## src/rtl/imem_boot_ctrl.sv

```systemverilog
// imem_boot_ctrl
// Boot-time loader for the word-addressed instruction memory. Receives a byte
// stream (16-bit little-endian word count N, then N little-endian 32-bit
// words), writes the words to consecutive memory words from address 0, keeps
// the core stalled while loading and then hands the memory address port back
// to the fetch-stage PC.
//
// Optional feature (macro IMEM_BOOT_CHECKSUM_EN): after the data, one extra
// byte must equal the 8-bit modular sum of all data bytes; a match runs the
// core, a mismatch latches the error state.
//
// Ports:
//   clk, reset          clock, asynchronous active-high reset
//   boot_bypass         skip loading, run preloaded memory (sampled in LEN_LO)
//   byte_valid/_data    loader byte stream; byte_ready = accept this cycle
//   fetch_addr          PC byte address, forwarded to imem_addr in RUN
//   imem_addr/_we/_wdata instruction memory port
//   cpu_stall           freezes PC and IF/ID until RUN
//   load_done           core running
//   load_err            sticky load error (length too large / bad checksum)
module imem_boot_ctrl #(
  parameter int DEPTH_WORDS = 256,
  parameter int ADDR_W      = 8
) (
  input  logic        clk,
  input  logic        reset,
  input  logic        boot_bypass,
  input  logic        byte_valid,
  input  logic [7:0]  byte_data,
  output logic        byte_ready,
  input  logic [31:0] fetch_addr,
  output logic [31:0] imem_addr,
  output logic        imem_we,
  output logic [31:0] imem_wdata,
  output logic        cpu_stall,
  output logic        load_done,
  output logic        load_err
);

`ifdef IMEM_BOOT_CHECKSUM_EN
  typedef enum logic [2:0] {
    LEN_LO = 3'd0, LEN_HI = 3'd1, DATA = 3'd2, RUN = 3'd3, ERR = 3'd4, CSUM = 3'd5
  } state_t;
  localparam state_t END_STATE = CSUM;
  logic [7:0] sum_r;
`else
  typedef enum logic [2:0] {
    LEN_LO = 3'd0, LEN_HI = 3'd1, DATA = 3'd2, RUN = 3'd3, ERR = 3'd4
  } state_t;
  localparam state_t END_STATE = RUN;
`endif

  state_t            state_r;
  state_t            state_next_s;
  logic [15:0]       len_r;
  logic [1:0]        byte_cnt_r;
  logic [31:0]       wdata_r;
  logic              we_r;
  logic [ADDR_W-1:0] word_idx_r;
  logic              xfer_s;
  logic              last_word_s;
  logic [15:0]       len_full_s;

  // Full word count as seen while the high length byte is on the bus.
  assign len_full_s  = {byte_data, len_r[7:0]};
  // True while the word being written is the final one of the load.
  assign last_word_s = (({{(17-ADDR_W){1'b0}}, word_idx_r} + 17'd1) == {1'b0, len_r});
  assign xfer_s      = byte_valid & byte_ready;
  assign imem_we     = we_r;
  assign imem_wdata  = wdata_r;

  // State register.
  always_ff @(posedge clk or posedge reset) begin
    if (reset) begin
      state_r <= LEN_LO;
    end else begin
      state_r <= state_next_s;
    end
  end

  // Next-state logic.
  always_comb begin
    state_next_s = state_r;
    case (state_r)
      LEN_LO: begin
        // Bypass wins over a byte presented in the same cycle.
        if (boot_bypass) begin
          state_next_s = RUN;
        end else if (xfer_s) begin
          state_next_s = LEN_HI;
        end else begin
          state_next_s = LEN_LO;
        end
      end
      LEN_HI: begin
        if (!xfer_s) begin
          state_next_s = LEN_HI;
        end else if (len_full_s == 16'd0) begin
          state_next_s = END_STATE;
        end else if ({1'b0, len_full_s} > 17'(DEPTH_WORDS)) begin
          state_next_s = ERR;
        end else begin
          state_next_s = DATA;
        end
      end
      DATA: begin
        if (we_r && last_word_s) begin
          state_next_s = END_STATE;
        end else begin
          state_next_s = DATA;
        end
      end
`ifdef IMEM_BOOT_CHECKSUM_EN
      CSUM: begin
        if (!xfer_s) begin
          state_next_s = CSUM;
        end else if (byte_data == sum_r) begin
          state_next_s = RUN;
        end else begin
          state_next_s = ERR;
        end
      end
`endif
      RUN:     state_next_s = RUN;
      ERR:     state_next_s = ERR;
      default: state_next_s = ERR;
    endcase
  end

  // Output decode and memory address mux.
  always_comb begin
    byte_ready = 1'b0;
    cpu_stall  = 1'b1;
    load_done  = 1'b0;
    load_err   = 1'b0;
    imem_addr  = {{(30-ADDR_W){1'b0}}, word_idx_r, 2'b00};
    case (state_r)
      LEN_LO: byte_ready = ~boot_bypass;  // a bypassed byte must not be consumed
      LEN_HI: byte_ready = 1'b1;
      DATA:   byte_ready = ~we_r;          // hold the loader off during the write cycle
`ifdef IMEM_BOOT_CHECKSUM_EN
      CSUM:   byte_ready = 1'b1;
`endif
      RUN: begin
        cpu_stall = 1'b0;
        load_done = 1'b1;
        imem_addr = fetch_addr;
      end
      ERR:     load_err = 1'b1;
      default: load_err = 1'b1;
    endcase
  end

  // Length capture, word assembly, write strobe and word index.
  always_ff @(posedge clk or posedge reset) begin
    if (reset) begin
      len_r      <= 16'd0;
      byte_cnt_r <= 2'd0;
      wdata_r    <= 32'd0;
      we_r       <= 1'b0;
      word_idx_r <= {ADDR_W{1'b0}};
`ifdef IMEM_BOOT_CHECKSUM_EN
      sum_r      <= 8'd0;
`endif
    end else begin
      we_r <= 1'b0;
      case (state_r)
        LEN_LO: begin
          if (xfer_s) len_r[7:0] <= byte_data;
        end
        LEN_HI: begin
          if (xfer_s) len_r[15:8] <= byte_data;
        end
        DATA: begin
          if (we_r) begin
            // Keep the index on the last word so it never passes DEPTH_WORDS-1.
            if (!last_word_s) word_idx_r <= word_idx_r + ADDR_W'(1);
          end else if (xfer_s) begin
            // Little-endian: each new byte enters at the top and slides down.
            wdata_r    <= {byte_data, wdata_r[31:8]};
            byte_cnt_r <= byte_cnt_r + 2'd1;
            if (byte_cnt_r == 2'd3) we_r <= 1'b1;
`ifdef IMEM_BOOT_CHECKSUM_EN
            sum_r      <= sum_r + byte_data;
`endif
          end
        end
        default: ;
      endcase
    end
  end

endmodule

```

## config.mk

```make
export PLATFORM = ihp-sg13g2
export DESIGN_NAME = imem_boot_ctrl
export DESIGN_NICKNAME = d
export VERILOG_FILES = /design/src/rtl/imem_boot_ctrl.sv
export SDC_FILE = /design/constraint.sdc
export NUM_CORES = 1
export LEC_CHECK = 0
export BUFFER_PORTS_ARGS = -buffer_cell sg13g2_buf_2
export CORE_MARGIN = 20
export CORE_UTILIZATION = 35
export DETAILED_ROUTE_END_ITERATION = 10
export GPL_TIMING_DRIVEN = 0
export SYNTH_ARGS = -nofsm -noshare
export SYNTH_HDL_FRONTEND = slang
export SYNTH_SLANG_ARGS = --single-unit
```

## constraint.sdc

```tcl
create_clock -name clk -period 2.1 [get_ports clk]
set_clock_uncertainty 0.2 [all_clocks]
set_input_delay 0.525 -clock clk [delete_from_list [all_inputs] [get_ports clk]]
set_output_delay 0.525 -clock clk [all_outputs]
set_load 0.01 [all_outputs]
```

## ihp-sg13g2_excerpts/config.mk

```make
# From ihp-sg13g2/config.mk (excerpt)
# A value set with ?= is a default, which the design's own settings replace.
export DONT_USE_CELLS += \
sg13g2_lgcp_1 \
sg13g2_sighold \
sg13g2_slgcp_1 \
sg13g2_dfrbp_2
export IO_PLACER_V ?= Metal2
export IO_PLACER_H ?= Metal3
export MIN_ROUTING_LAYER    ?= Metal2
export MAX_ROUTING_LAYER    ?= Metal5
```

## ihp-sg13g2_excerpts/tech.lef

```lef
# From ihp-sg13g2/lef/sg13g2_tech.lef (excerpt)
LAYER Metal2
  TYPE ROUTING ;
  DIRECTION VERTICAL ;
  PITCH 0.48 ;
  WIDTH 0.20 ;
END Metal2
LAYER Metal3
  TYPE ROUTING ;
  DIRECTION HORIZONTAL ;
  PITCH 0.42 ;
  WIDTH 0.20 ;
END Metal3
LAYER Metal4
  TYPE ROUTING ;
  DIRECTION VERTICAL ;
  PITCH 0.48 ;
  WIDTH 0.20 ;
END Metal4
LAYER Metal5
  TYPE ROUTING ;
  DIRECTION HORIZONTAL ;
  PITCH 0.42 ;
  WIDTH 0.20 ;
END Metal5
# From ihp-sg13g2/lef/sg13g2_stdcell.lef (excerpt)
SITE CoreSite
  CLASS CORE ;
  SIZE 0.48 BY 3.78 ;
END CoreSite
```

## ihp-sg13g2_excerpts/setRC.tcl

```tcl
# From ihp-sg13g2/setRC.tcl (excerpt)
# kohm/um and pF/um, for estimates until the routed wires are extracted.
set_layer_rc -layer Metal2 -resistance 2.53519E-03 -capacitance 1.69121E-04
set_layer_rc -layer Metal3 -resistance 1.54329E-03 -capacitance 1.82832E-04
set_layer_rc -layer Metal4 -resistance 6.31424E-04 -capacitance 1.66454E-04
set_layer_rc -layer Metal5 -resistance 6.84051E-04 -capacitance 8.57431E-05
set_wire_rc -signal -resistance 2.07259E-03 -capacitance 1.73072E-04
set_wire_rc -clock -resistance 2.48603E-03 -capacitance 1.44812E-04
```

## ihp-sg13g2_excerpts/cells.lib

```liberty
/* Parts of the Liberty data used for synthesis and timing (excerpt, values as in the source). It
   holds, for a selection of cell families, the type with the most total area after synthesis (run
   1). Some cells of the worst setup path after layout (run 1) are included. Some of that path's
   arcs have their delay table, in full. Other cells, attributes and tables are omitted. */
/* ihp-sg13g2/lib/sg13g2_stdcell_typ_1p20V_25C.lib */
library (sg13g2_stdcell_typ_1p20V_25C) {
  delay_model : table_lookup;
  capacitive_load_unit (1,pf);
  leakage_power_unit : "1pW";
  time_unit : "1ns";
  voltage_unit : "1V";
  nom_temperature : 25;
  nom_voltage : 1.2;
  operating_conditions (sg13g2_stdcell_typ_1p20V_25C) {
    process : 1;
    temperature : 25;
    voltage : 1.2;
  }
  lu_table_template (TIMING_DELAY_7x7ds1) {
    variable_1 : input_net_transition;
    variable_2 : total_output_net_capacitance;
  }
  cell (sg13g2_and2_1) {
    area : 9.072;
    cell_leakage_power : 137.61;
    pin (X) {
      direction : "output";
      function : "(A*B)";
    }
    pin (A) {
      direction : "input";
      capacitance : 0.00254256;
    }
    pin (B) {
      direction : "input";
      capacitance : 0.00253612;
    }
  }
  cell (sg13g2_and2_2) {
    area : 10.8864;
    pin (X) {
      direction : "output";
      function : "(A*B)";
      timing () {
        related_pin : "B";
        timing_sense : positive_unate;
        timing_type : combinational;
        cell_rise (TIMING_DELAY_7x7ds1) {
          index_1 ("0.0186, 0.0966, 0.174, 0.3294, 0.6408, 1.263, 2.5074");
          index_2 ("0.001, 0.0468, 0.078, 0.1296, 0.216, 0.36, 0.6");
          values ( \
            "0.0863817, 0.164218, 0.208246, 0.280281, 0.400073, 0.599395, 0.931629", \
            "0.119986, 0.198528, 0.24261, 0.314469, 0.434329, 0.633674, 0.965843", \
            "0.144608, 0.224905, 0.269037, 0.341002, 0.460875, 0.660283, 0.993076", \
            "0.181627, 0.265615, 0.309697, 0.381248, 0.500942, 0.700111, 1.03208", \
            "0.235511, 0.327055, 0.370792, 0.442369, 0.561368, 0.760781, 1.09274", \
            "0.307934, 0.414085, 0.460001, 0.531162, 0.650285, 0.849322, 1.18049", \
            "0.403586, 0.532255, 0.582371, 0.656539, 0.775702, 0.97391, 1.30546" \
          );
        }
      }
    }
    pin (A) {
      direction : "input";
      capacitance : 0.00253864;
    }
    pin (B) {
      direction : "input";
      capacitance : 0.00255322;
    }
  }
  cell (sg13g2_buf_2) {
    area : 9.072;
    pin (X) {
      direction : "output";
      function : "A";
      timing () {
        related_pin : "A";
        timing_sense : positive_unate;
        timing_type : combinational;
        cell_rise (TIMING_DELAY_7x7ds1) {
          index_1 ("0.0186, 0.0966, 0.174, 0.3294, 0.6408, 1.263, 2.5074");
          index_2 ("0.001, 0.0468, 0.078, 0.1296, 0.216, 0.36, 0.6");
          values ( \
            "0.0560683, 0.126202, 0.169967, 0.241918, 0.362315, 0.562233, 0.895548", \
            "0.0935084, 0.164723, 0.20844, 0.280341, 0.400506, 0.601202, 0.934418", \
            "0.117733, 0.190429, 0.234213, 0.306203, 0.42641, 0.626761, 0.960431", \
            "0.152792, 0.229717, 0.272788, 0.344359, 0.46425, 0.664215, 0.997503", \
            "0.200937, 0.287749, 0.330368, 0.401223, 0.520785, 0.719891, 1.05289", \
            "0.26609, 0.368462, 0.411913, 0.48229, 0.601108, 0.800279, 1.13212", \
            "0.354724, 0.48041, 0.528316, 0.600564, 0.719995, 0.917843, 1.24889" \
          );
        }
      }
    }
    pin (A) {
      direction : "input";
      capacitance : 0.00261926;
    }
  }
  cell (sg13g2_dfrbpq_1) {
    area : 48.9888;
    cell_leakage_power : 510.516;
    pin (Q) {
      direction : "output";
      function : "IQ";
    }
    pin (CLK) {
      direction : "input";
      capacitance : 0.00276968;
    }
    pin (D) {
      direction : "input";
      capacitance : 0.00141962;
    }
    pin (RESET_B) {
      direction : "input";
      capacitance : 0.00508666;
    }
    ff (IQ,IQN) {
      clear : "RESET_B'";
      clocked_on : "CLK";
      next_state : "D";
    }
  }
  cell (sg13g2_inv_1) {
    area : 5.4432;
    pin (Y) {
      direction : "output";
      function : "!(A)";
      timing () {
        related_pin : "A";
        timing_sense : negative_unate;
        timing_type : combinational;
        cell_fall (TIMING_DELAY_7x7ds1) {
          index_1 ("0.0186, 0.0966, 0.174, 0.3294, 0.6408, 1.263, 2.5074");
          index_2 ("0.001, 0.0234, 0.039, 0.0648, 0.108, 0.18, 0.3");
          values ( \
            "0.0198838, 0.0721482, 0.106608, 0.163526, 0.258838, 0.417664, 0.68239", \
            "0.0396842, 0.11785, 0.155482, 0.21366, 0.309006, 0.467732, 0.732414", \
            "0.0504068, 0.151895, 0.196172, 0.259858, 0.357974, 0.517016, 0.781368", \
            "0.0639681, 0.20284, 0.259958, 0.33725, 0.447722, 0.613551, 0.87889", \
            "0.0825663, 0.278092, 0.355484, 0.457674, 0.59548, 0.788178, 1.07181", \
            "0.10692, 0.382434, 0.493138, 0.633677, 0.820791, 1.06594, 1.40599", \
            "0.138582, 0.518518, 0.678865, 0.883179, 1.1421, 1.4823, 1.92415" \
          );
        }
      }
    }
    pin (A) {
      direction : "input";
      capacitance : 0.00286745;
    }
  }
  cell (sg13g2_mux2_1) {
    area : 18.144;
    cell_leakage_power : 246.339;
    pin (X) {
      direction : "output";
      function : "(!S*A0)+(S*A1)";
    }
    pin (A0) {
      direction : "input";
      capacitance : 0.00278055;
    }
    pin (A1) {
      direction : "input";
      capacitance : 0.00288461;
    }
    pin (S) {
      direction : "input";
      capacitance : 0.00505031;
    }
  }
}
```

Word-level counts from Yosys, hierarchy flattened
Cells that the tools add are included.
{"block": "word_totals", "out_inout_bits": 69, "latchBits": 0, "mem_bits_rw": 0, "word_cells": 44, "rom_bits": 0, "in_bits": 44, "memories": 0, "reg_bits": 62}
{"block": "classes", "shifts": 0, "mux": 16, "eq_ne": 5, "n_div": 0, "mul": 0, "reduce_logical": 8, "bitwise_logic": 4, "addsub": 3, "magnitude_cmp": 1}
{"operator": "$mux W32", "n": 1}
{"operator": "$eq A9 B16 Y1", "n": 1}
{"operator": "$gt A16 B9 Y1 const B", "n": 1}
{"operator": "$logic_not A16 Y1", "n": 1}
{"operator": "$pmux W3 S4", "n": 1}
{"operator": "$add A8 B1 Y9 const B", "n": 1}
{"operator": "$mux W1", "n": 9}
{"operator": "$mux W3", "n": 3}
{"operator": "$add A8 B1 Y8 const B", "n": 1}
{"operator": "$eq A3 B2 Y1 const B", "n": 2}
{"operator": "$reduce_and A3 Y1", "n": 2}
{"operator": "$reduce_and A2 Y1", "n": 2}
{"operator": "$reduce_or A4 Y1", "n": 1}
{"operator": "$eq A3 B1 Y1 const B", "n": 1}
{"operator": "$logic_not A3 Y1", "n": 1}
{"operator": "$not A1 Y1", "n": 3}
{"operator": "$pmux W1 S3", "n": 1}
{"operator": "$add A2 B1 Y2 const B", "n": 1}
{"operator": "$eq A2 B2 Y1 const B", "n": 1}
{"operator": "$mux W2", "n": 1}
{"operator": "$and A1 B1 Y1", "n": 1}
{"operator": "$logic_and A1 B1 Y1", "n": 1}

Depth between registers and ports, before layout
Gate-level depths: netlist (run 1).
{"block": "depth", "depth_word": 6, "depth_mapped": 8, "depth_no_buf": 7}

Least setup slack after synthesis (run 1)
No wires, ideal clock.
{"block": "synth_path", "path_type": "reg2out", "start": "register state_r[0]", "end": "output port imem_addr[8]", "arrival_time_ns": 0.956, "stages_incl_launch_ff": 7, "path_buffers": 2, "required_ns": 1.375, "slack_ns": 0.419, "path_cell_list": "dfrbpq_1 -> inv_1 -> nor2_1 -> and2_1 -> buf_1 -> buf_1 -> mux2_1"}
{"block": "synth_via", "elab_chain_cells": 2}
{"item": "start, declared", "line_no": "53", "rtl": "state_t state_r;"}
{"item": "start signal, assigned", "line_no": "77", "rtl": "state_r <= state_next_s;"}
{"item": "$eq A3 B2 Y1", "line_no": "137", "rtl": "case (state_r)"}
{"item": "$mux W32", "line_no": "137"}
{"item": "end, declared", "line_no": "32", "rtl": "output logic [31:0] imem_addr,"}
No other way between the ends.

Final worst setup path (run 1)
{"block": "layout_path", "start": "register state_r[0]", "end": "output port imem_addr[22]"}
The elaborated chain is that of the path after synthesis.

Use of the excerpt's cells after synthesis (run 1)
{"cell_type": "dfrbpq_1", "n": 62, "total_area_um2": 3037.3}
{"cell_type": "mux2_1", "n": 55, "total_area_um2": 997.9}
{"cell_type": "and2_1", "n": 28, "total_area_um2": 254.0}
{"cell_type": "inv_1", "n": 7, "total_area_um2": 38.1}
{"cell_type": "buf_2", "n": 1, "total_area_um2": 9.1}
{"cell_type": "other types (24)", "n": 96, "total_area_um2": 1019.6}
{"cell_type": "total", "n": 249, "total_area_um2": 5356.0}

Worst setup path after layout (run 1), arc by arc
Loads are pin plus wire capacitance. Wire resistance can move a delay away from a plain table lookup.
{"block": "layout_path_start", "path_type": "reg2out", "launch_clock_arrival_ns": 0.3230}
{"cell_type": "dfrbpq_2", "pins": "CLK->Q", "edges": "rise->rise", "input_wire_delay_ns": 0.0000, "input_transition_ns": 0.0315, "fanout": 5, "load_cap_pF": 0.0199, "cell_delay_ns": 0.2033}
{"cell_type": "inv_1", "pins": "A->Y", "edges": "rise->fall", "input_wire_delay_ns": 0.0002, "input_transition_ns": 0.0527, "fanout": 3, "load_cap_pF": 0.0146, "cell_delay_ns": 0.0670}
{"cell_type": "nor2_2", "pins": "A->Y", "edges": "fall->rise", "input_wire_delay_ns": 0.0000, "input_transition_ns": 0.0564, "fanout": 2, "load_cap_pF": 0.0077, "cell_delay_ns": 0.0717}
{"cell_type": "and2_2", "pins": "B->X", "edges": "rise->rise", "input_wire_delay_ns": 0.0000, "input_transition_ns": 0.0564, "fanout": 5, "load_cap_pF": 0.0211, "cell_delay_ns": 0.1367}
{"cell_type": "buf_1", "pins": "A->X", "edges": "rise->rise", "input_wire_delay_ns": 0.0003, "input_transition_ns": 0.0598, "fanout": 1, "load_cap_pF": 0.0072, "cell_delay_ns": 0.0855}
{"cell_type": "buf_1", "pins": "A->X", "edges": "rise->rise", "input_wire_delay_ns": 0.0001, "input_transition_ns": 0.0394, "fanout": 3, "load_cap_pF": 0.0197, "cell_delay_ns": 0.1134}
{"cell_type": "buf_8", "pins": "A->X", "edges": "rise->rise", "input_wire_delay_ns": 0.0003, "input_transition_ns": 0.0878, "fanout": 8, "load_cap_pF": 0.0303, "cell_delay_ns": 0.1009}
{"cell_type": "and2_1", "pins": "B->X", "edges": "rise->rise", "input_wire_delay_ns": 0.0004, "input_transition_ns": 0.0307, "fanout": 1, "load_cap_pF": 0.0065, "cell_delay_ns": 0.0926}
{"cell_type": "buf_2", "pins": "A->X", "edges": "rise->rise", "input_wire_delay_ns": 0.0001, "input_transition_ns": 0.0387, "fanout": 1, "load_cap_pF": 0.0171, "cell_delay_ns": 0.0903}
{"block": "layout_capture", "arrival_time_ns": 1.2860, "required_ns": 1.3750, "slack_ns": 0.0890}

==> results.toml, run 1 <==
[setup_path]
cp_common_cell = "buf_1"
path_class = "register to primary output"
start_kind = "register"
crit_slowest_cell = "dfrbpq_2"
cp_data_arrival_time_ps = 1290
critPathCaptureType = "primary output"
path_max_fanout = 8
critical_path.max_stage_delay_ps = 200
cp.required_ps = 1370
crit_chain = "inv_1 > nor2_2 > and2_2 > buf_1 > buf_1 > buf_8 > and2_1 > buf_2"

[clock_tree]
cts.clk_slew.worst_paths_ps = 30
clockBufferDepth = 2
htree_levels = 4
cts-root-buf = "buf_4"
cts_sinks = 62
clk_latency_ps = 330
cts_buffers = 17
cts_tree = "built"

[detailed_routing]
wl_mm = 12.2
firstDrtPassIters = 4
drt-initial-drc-count = 86
antenna_left = 0
wl_per_cell_um = 30.3
num_vias = 2333
wl_metal2_mm = 7.53
vias_per_cell = 5.80
route.metal3.wl_mm = 4.42
drcViolationCount = 0
top_layer_used = "Metal4"
wl_metal4_um = 223

[pwr]
power_density_nw_per_um2 = 373
irDropWorstVdd_uv = 3930
finalPower_w = 0.00260
leakage_nw = 545

[timing]
final.setup.worst_slack_ps = 89.0
timing.final.max_slew_violations = 0
hold_viol_final = 0
relSlewSlack = 0.888
final.min_clock_period_ps = 2010
worst_pin_slew_ps = 282
whs_ps = 83.5
setup_violations = 0
fanout_violations = 1
fmax_mhz = 497
fin_crit_sh = 0.958

[synth]
ys_ff_latch = 62
synth_area_per_cell_um2 = 21.5
synthCells = 249
ys.warnings.count = 1
yosysSeqAreaShare = 0.567
synth.distinct_cells = 29
synthTopCellsByArea = "dfrbpq_1 57%, mux2_1 19%, and2_1 4.7%, xnor2_1 3.0%, xor2_1 1.9%"
syn-cell-area_um2 = 5360
yosysTopAreaCell = "dfrbpq_1"
syn_nets = 293
synth_top_area_share = 0.567

[floorplanning]
tap_cells = 0
io_pins = 113
rows = 32
fp.dieH_um = 164
fp.dieArea_um2 = 26800
coreArea_um2 = 14900
start_util = 0.359
die_width_um = 164

[placed_design]
place_area_um2 = 6500
gp_congestion = 0.471
dp_hpwl_mm = 9.75
placement.io_buffers = 112
place_ws_ps = 66.5

[grt]
grt_max_degree = 17
antenna_found_initial = 0
overflow = 0
grt_pass1_wl_mm = 18.1
track_usage = 0.0623
grt_pass1_vias = 2461

[outcome]
status = "finished with violations"
violations = "max-fanout violations"

[final_layout]
nets = 446
antenna_cells = 0
area_delta_synth_final_pct = 30.4
fin_area_um2 = 6990
drive_above_1_share = 0.351
final_util = 0.468

[min_path]
hold_class = "register to register"

[run]
drv_cap = 0
==> placed cells by master, fill, tap and decap left out, types with 6 or more instances in the layout <==
cell / instances
nor2b_1: 6
buf_8: 19
nor2_1: 9
buf_2: 114
buf_1: 28
dfrbpq_1: 60
nor3_1: 7
mux2_1: 55
nor4_1: 6
inv_1: 9
xor2_1: 7
xnor2_1: 11
and2_1: 27
==> area by class of cell <==
cell class / count / area (um2)
clock inverters: 2 / 10.9
fillers: 854 / 7940
clock buffers: 17 / 392
inverters: 7 / 38.1
multi-input cells: 168 / 2180
repair buffers: 135 / 1220
plain buffers: 11 / 99.8
flip-flops and latches: 62 / 3040
==> per-layer routing <==
layer / up-vias / global-route usage
Metal1: 1215 / -
Metal2: 1086 / 0.176
Metal3: 32 / 0.0837
Metal4: 0 / 0.00103
Metal5: - / 0
==> worst max-delay path, delay by kind of cell (launching register included) <==
| kind | cells | cell delay (ps) |
|---|---|---|
| buffers and inverters | 5 | 460 |
| flip-flops | 1 | 200 |
| AND/OR/NAND/NOR | 3 | 300 |
==> metrics by stage <==
stage	std cells	TNS [ps]
finish	402	0
global route	402	-28.8
CTS	401	0
detailed placement	379	0
global placement	361	-22010
floorplan	249	0
==> state kept, by name, summed over array words and instances, names as in the netlist <==
| register | count |
|---|---|
| imem_wdata | 32 |
| word_idx_r | 8 |
| len_r | 16 |
| imem_we | 1 |
| state_r | 3 |
| byte_cnt_r | 2 |
==> worst paths after layout <==
path / depth (start not counted) / to / slack [ps] / from
max: 8 / imem_addr[22] / 90 / state_r[0]
min: 1 / byte_cnt_r[0] / 80 / byte_cnt_r[0]
max reg2reg: 7 / imem_wdata[1] / 310 / state_r[1]
min reg2reg: 1 / byte_cnt_r[0] / 80 / byte_cnt_r[0]
max in group asynchronous: 5 / len_r[11] / 700 / reset
min in group asynchronous: 3 / len_r[13] / 390 / reset
==> report_power, final <==
| part | internal (W) | total [W] | switching, W |
|---|---|---|---|
| clock network | 0.000575 | 0.000904 | 0.000329 |
| logic | 0.0000417 | 0.0000850 | 0.0000432 |
| registers | 0.00161 | 0.00162 | 0.00000789 |
| total | 0.00222 | 0.00260 | 0.000380 |
==> cells by family after synthesis <==
kind of cell / after synthesis / share of synthesized area
compound gates: 13 / 0.0251
xor+xnor: 18 / 0.0488
buf+inv: 19 / 0.0268
flops: 62 / 0.567
mux: 56 / 0.190
simple gates: 81 / 0.142
==> synthesized netlist by cell type <==
| library cell | n |
|---|---|
| a21o_1 | 2 |
| a21oi_1 | 5 |
| a221oi_1 | 1 |
| a22oi_1 | 2 |
| and2_1 | 28 |
| and3_1 | 2 |
| and4_1 | 1 |
| buf_1 | 10 |
| buf_2 | 1 |
| buf_8 | 1 |
| dfrbpq_1 | 62 |
| inv_1 | 7 |
| mux2_1 | 55 |
| mux2_2 | 1 |
| nand2_1 | 5 |
| nand2b_1 | 4 |
| nand3_1 | 5 |
| nand3b_1 | 3 |
| nand4_1 | 1 |
| nor2_1 | 10 |
| nor2b_1 | 6 |
| nor3_1 | 7 |
| nor4_1 | 6 |
| nor4_2 | 1 |
| o21ai_1 | 3 |
| or2_1 | 1 |
| or4_1 | 1 |
| xnor2_1 | 11 |
| xor2_1 | 7 |
==> repair_timing <==
action,4_1_cts,5_1_grt
pin swaps,1,1
setup endpoints to repair,25,24
setup buffers,4,1
hold buffers,0,0
resized for setup,6,7
(Power assumes the default switching activity.)
==> inputs of run 2 (changes only) <==
==> constraint.sdc (replaced) <==
create_clock -name clk -period 2.35 [get_ports clk]
set_clock_uncertainty 0.2 [all_clocks]
set_input_delay 0.5875 -clock clk [delete_from_list [all_inputs] [get_ports clk]]
set_output_delay 0.5875 -clock clk [all_outputs]
set_load 0.01 [all_outputs]
==> results.toml, run 2 (synthesized netlist as in run 1, its figures left out) <==
[outcome]
status = "finished with violations"
violations = "max-fanout violations"

[final_layout]
final_cell_mix = "114 x buf_2, 62 x dfrbpq_1, 55 x mux2_1"
largest_reg_flops = 32
fillers = 856
drive_above_1_share = 0.337
area_delta_synth_final_pct = 29.4
fin_cells = 401
seqCellArea_um2 = 3040
multiInputGateArea_um2 = 2180
antenna_cells = 0
nets = 445
final_common_cell = "buf_2"

[clock_tree]
clockBufferDepth = 2
cts_buffers = 17
cts_hold_buf = 0
clk_latency_ps = 330
cts_sinks = 62
htree_levels = 4
cts.clk_slew.worst_paths_ps = 30
cts_tree = "built"
cts-root-buf = "buf_4"

[detailed_routing]
vias_per_cell = 5.85
drcViolationCount = 0
wl_per_cell_um = 30.2
wl_mm = 12.1
drt-initial-drc-count = 84
antenna_left = 0
num_vias = 2346
firstDrtPassIters = 4

[floorplanning]
fp.dieArea_um2 = 26800
tap_cells = 0
io_pins = 113
start_util = 0.359
fp.dieH_um = 164
coreArea_um2 = 14900
rows = 32
die_width_um = 164

[pwr]
irDropWorstVdd_uv = 3510
leakage_nw = 547
power_density_nw_per_um2 = 336

[grt]
antenna_found_initial = 0
grt_max_degree = 17
grt_pass1_wl_mm = 18.0
track_usage = 0.0622
grt_pass1_vias = 2447
overflow = 0

[setup_path]
cp.required_ps = 1560
path_max_fanout = 8
cp_common_cell = "buf_2"
crit_chain = "inv_1 > nor2_1 > and2_2 > buf_1 > buf_2 > mux2_1 > buf_2"
cp_data_arrival_time_ps = 1420
path_class = "register to primary output"
cp.buffers_inverters = 4
critPathCaptureType = "primary output"
crit_slowest_cell = "dfrbpq_1"
crit_family = "buffers and inverters"
start_kind = "register"
critical_path.max_stage_delay_ps = 220

[run]
drv_cap = 0

[timing]
relSlewSlack = 0.888
final.setup.worst_slack_ps = 146
rsz0062_at_grt = "false"
setup_violations = 0
fin_crit_sh = 0.938
final.min_clock_period_ps = 2200
hold_viol_final = 0
fmax_mhz = 454
fanout_violations = 1
timing.final.max_slew_violations = 0
worst_pin_slew_ps = 282

[placed_design]
gp_congestion = 0.471
place_ws_ps = 254
dp_hpwl_mm = 9.75
dp.cells = 379
placement.io_buffers = 112

[min_path]
hold_class = "register to register"
-- run 2: repair_timing --
action                                  CTS  global route
setup buffers                             0             4
endpoints found under the setup margin    8             8
pin swaps                                 0             1
gates resized for setup                   1             1
-- run 2: routing by layer --
layer   wire length (um)  track usage
Metal5                 0            0
Metal4               275      0.00103
Metal3              4410       0.0836
Metal2              7420        0.175
-- run 2: where the power goes --
group	switching, W	internal [W]	total [W]
Sequential	0.00000704	0.00144	0.00144
Clock	0.000294	0.000514	0.000808
Combinational	0.0000386	0.0000373	0.0000759
-- run 2: area by class of cell --
cell class                      instances  area share
Multi-Input combinational cell        168       0.314
Timing Repair Buffer                  134       0.170
Sequential cell                        62       0.438
Buffer                                 11      0.0141
Clock buffer                           17      0.0565
Inverter                                7     0.00550
Clock inverter                          2     0.00157
-- run 2: stage by stage --
stage / utilization / total power [W] / hold slack [ps] / cell area [um2] / TNS (ps)
after floorplan: - / 0.00149 / 59.0 / 5360 / 0
after global placement: 0.427 / 0.00153 / 69.2 / 6370 / -10380
after detailed placement: 0.436 / 0.00153 / 78.9 / 6500 / 0
after CTS: 0.462 / 0.00234 / 87.9 / 6900 / 0
after global routing: 0.464 / 0.00239 / 104 / 6930 / 0
final: 0.464 / 0.00233 / 83.4 / 6930 / 0
-- run 2: final timing paths --
kind	from	endpoint	slack [ps]	cells after the start
hold reg to reg	byte_cnt_r[0]	byte_cnt_r[0]	80	1
min in group asynchronous	reset	len_r[13]	460	3
setup reg to reg	state_r[1]	imem_wdata[1]	560	7
setup / recovery	state_r[0]	imem_addr[9]	150	7
hold / removal	byte_cnt_r[0]	byte_cnt_r[0]	80	1
max in group asynchronous	reset	len_r[11]	890	5
-- run 2: worst reg2reg max path: stages, from the launching register on --
cell and delay [ps]:
dfrbpq_1 210, nor2b_1 160, nand2b_1 110, nor3_1 90, buf_1 210, buf_1 190, buf_1 280, mux2_1 220
==> inputs of run 3 (changes only) <==
--- a/config.mk
+++ b/config.mk
@@ -7,9 +7,12 @@
 export LEC_CHECK = 0
 export BUFFER_PORTS_ARGS = -buffer_cell sg13g2_buf_2
 export CORE_MARGIN = 20
-export CORE_UTILIZATION = 35
+export CORE_UTILIZATION = 42
 export DETAILED_ROUTE_END_ITERATION = 10
 export GPL_TIMING_DRIVEN = 0
+export HOLD_SLACK_MARGIN = 0.02
+export PLACE_DENSITY = 0.69
+export SKIP_LAST_GASP = 1
 export SYNTH_ARGS = -nofsm -noshare
 export SYNTH_HDL_FRONTEND = slang
 export SYNTH_SLANG_ARGS = --single-unit
==> results.toml, run 3 (synthesized netlist as in run 1, its figures left out) <==
[clock_tree]
cts_buffers = 17
cts.clk_slew.worst_paths_ps = 30
cts_hold_buf = 0
clockBufferDepth = 2
clk_latency_ps = 330
cts_sinks = 62
postCtsSetupRepairBufs = 0
cts_tree = "built"
htree_levels = 4
cts-root-buf = "buf_4"

[grt]
antenna_found_initial = 0
grt_pass1_vias = 2460
track_usage = 0.0672
grt_pass1_wl_mm = 17.3
grt_max_degree = 17
overflow = 0

[setup_path]
path_class = "register to primary output"
r2r-start = "state_r[1]"
start_kind = "register"
path_max_fanout = 8
cp.required_ps = 1560
startpoint = "state_r[0]"
cp_data_arrival_time_ps = 1400
reg2reg_depth = 7
timing.rr.end = "imem_wdata[7]"
timing.critical_path.to = "imem_addr[8]"
reg2reg_slack_ps = 560
critPathCaptureType = "primary output"

[final_layout]
final_cell_mix = "114 x buf_2, 62 x dfrbpq_1, 55 x mux2_1"
area_delta_synth_final_pct = 29.0
fillers = 671
drive_above_1_share = 0.339
antenna_cells = 0
nets = 442
fin_cells = 398
final_common_cell = "buf_2"
largest_reg_flops = 32

[pwr]
irDropWorstVdd_uv = 3580
leakage_nw = 382
p_comb_frac = 0.032
switching_power_w = 0.000330
power_density_nw_per_um2 = 335
seqPwrFrac = 0.623
finalPower_w = 0.00232
p_sw_frac = 0.142
internal_power_w = 0.00199
clockPowerShare = 0.345

[floorplanning]
fp.dieArea_um2 = 23400
fp.dieH_um = 153
tap_cells = 0
start_util = 0.435
die_width_um = 153
rows = 29
io_pins = 113
coreArea_um2 = 12300

[timing]
rsz0062_at_grt = "false"
fin_setup_tns_ps = 0
worst_pin_slew_ps = 280
fmax_mhz = 456
setup_violations = 0
fin_crit_sh = 0.933
hold_viol_final = 0
timing.final.max_slew_violations = 0
fanout_violations = 1
final.min_clock_period_ps = 2190
relSlewSlack = 0.888

[outcome]
status = "finished with violations"
violations = "max-fanout violations"

[detailed_routing]
drcViolationCount = 0
vias_per_cell = 5.57
firstDrtPassIters = 4
num_vias = 2218
antenna_left = 0
wl_per_cell_um = 28.3
wl_mm = 11.3
drt-initial-drc-count = 75

[placed_design]
dp_hpwl_mm = 9.22
dp.cells = 380
gp_congestion = 0.483
placement.io_buffers = 112

[min_path]
hold_class = "register to register"

[run]
drv_cap = 0
[run 3: cell types whose count changed in the layout (fill, tap and decap cells not counted), sizes merged]
cell,delta
buf,-3
[run 3: area by class of cell]
cell class / count / area (um2) / area share
Clock inverter: 2 / 10.9 / 0.00158
Multi-Input combinational cell: 168 / 2180 / 0.315
Inverter: 7 / 38.1 / 0.00551
Sequential cell: 62 / 3040 / 0.440
Timing Repair Buffer: 131 / 1160 / 0.167
Buffer: 11 / 98.0 / 0.0142
Clock buffer: 17 / 392 / 0.0567
[run 3: worst min-delay path by stage]
stage,slack [ps],cells after the start,start,to
2_1_floorplan,60,1,byte_cnt_r[1],byte_cnt_r[1]
3_3_place_gp,70,1,byte_cnt_r[1],byte_cnt_r[1]
3_5_place_dp,80,1,byte_cnt_r[1],byte_cnt_r[1]
4_1_cts,90,1,byte_cnt_r[1],byte_cnt_r[1]
5_1_grt,90,1,byte_cnt_r[1],byte_cnt_r[1]
6_report,90,1,byte_cnt_r[1],byte_cnt_r[1]
[run 3: per-stage QoR]
stage / setup slack (ps) / area (um2) / hold slack, ps / utilization
after CTS: 13.1 / 6910 / 87.8 / 0.561
after floorplan: 267 / 5360 / 59.0 / -
final: 158 / 6910 / 85.2 / 0.561
after global routing: 17.9 / 6910 / 92.6 / 0.561
after global placement: -174 / 6370 / 70.9 / 0.518
after detailed placement: 307 / 6510 / 75.6 / 0.529
[run 3: what timing repair did]
action | 4_1_cts | 5_1_grt
setup endpoints to repair | 3 | 11
gates resized for setup | 0 | 2
hold endpoints to repair | 0 | 0
[run 3: power by group through the flow]
stage | Combinational [W] | Clock [W] | Sequential (W)
2_1_floorplan | 0.0000289 | 0 | 0.00146
3_3_place_gp | 0.0000682 | 0 | 0.00146
3_5_place_dp | 0.0000742 | 0 | 0.00146
4_1_cts | 0.0000746 | 0.000814 | 0.00144
5_1_grt | 0.0000814 | 0.000852 | 0.00144
6_report | 0.0000735 | 0.000801 | 0.00144
[run 3: layer usage]
layer | track usage | vias up | wire length, um
Metal3 | 0.0915 | 12 | 4120
Metal1 | - | 1206 | -
Metal2 | 0.189 | 1000 | 7070
Metal4 | 0 | 0 | 88
Metal5 | 0 | - | 0
[run 3: worst max-delay path, stage by stage (launching register included)]
cell	delay, ps
dfrbpq_1	220
inv_1	70
nor2_1	90
and2_2	190
buf_1	120
buf_2	130
mux2_1	170
buf_2	90
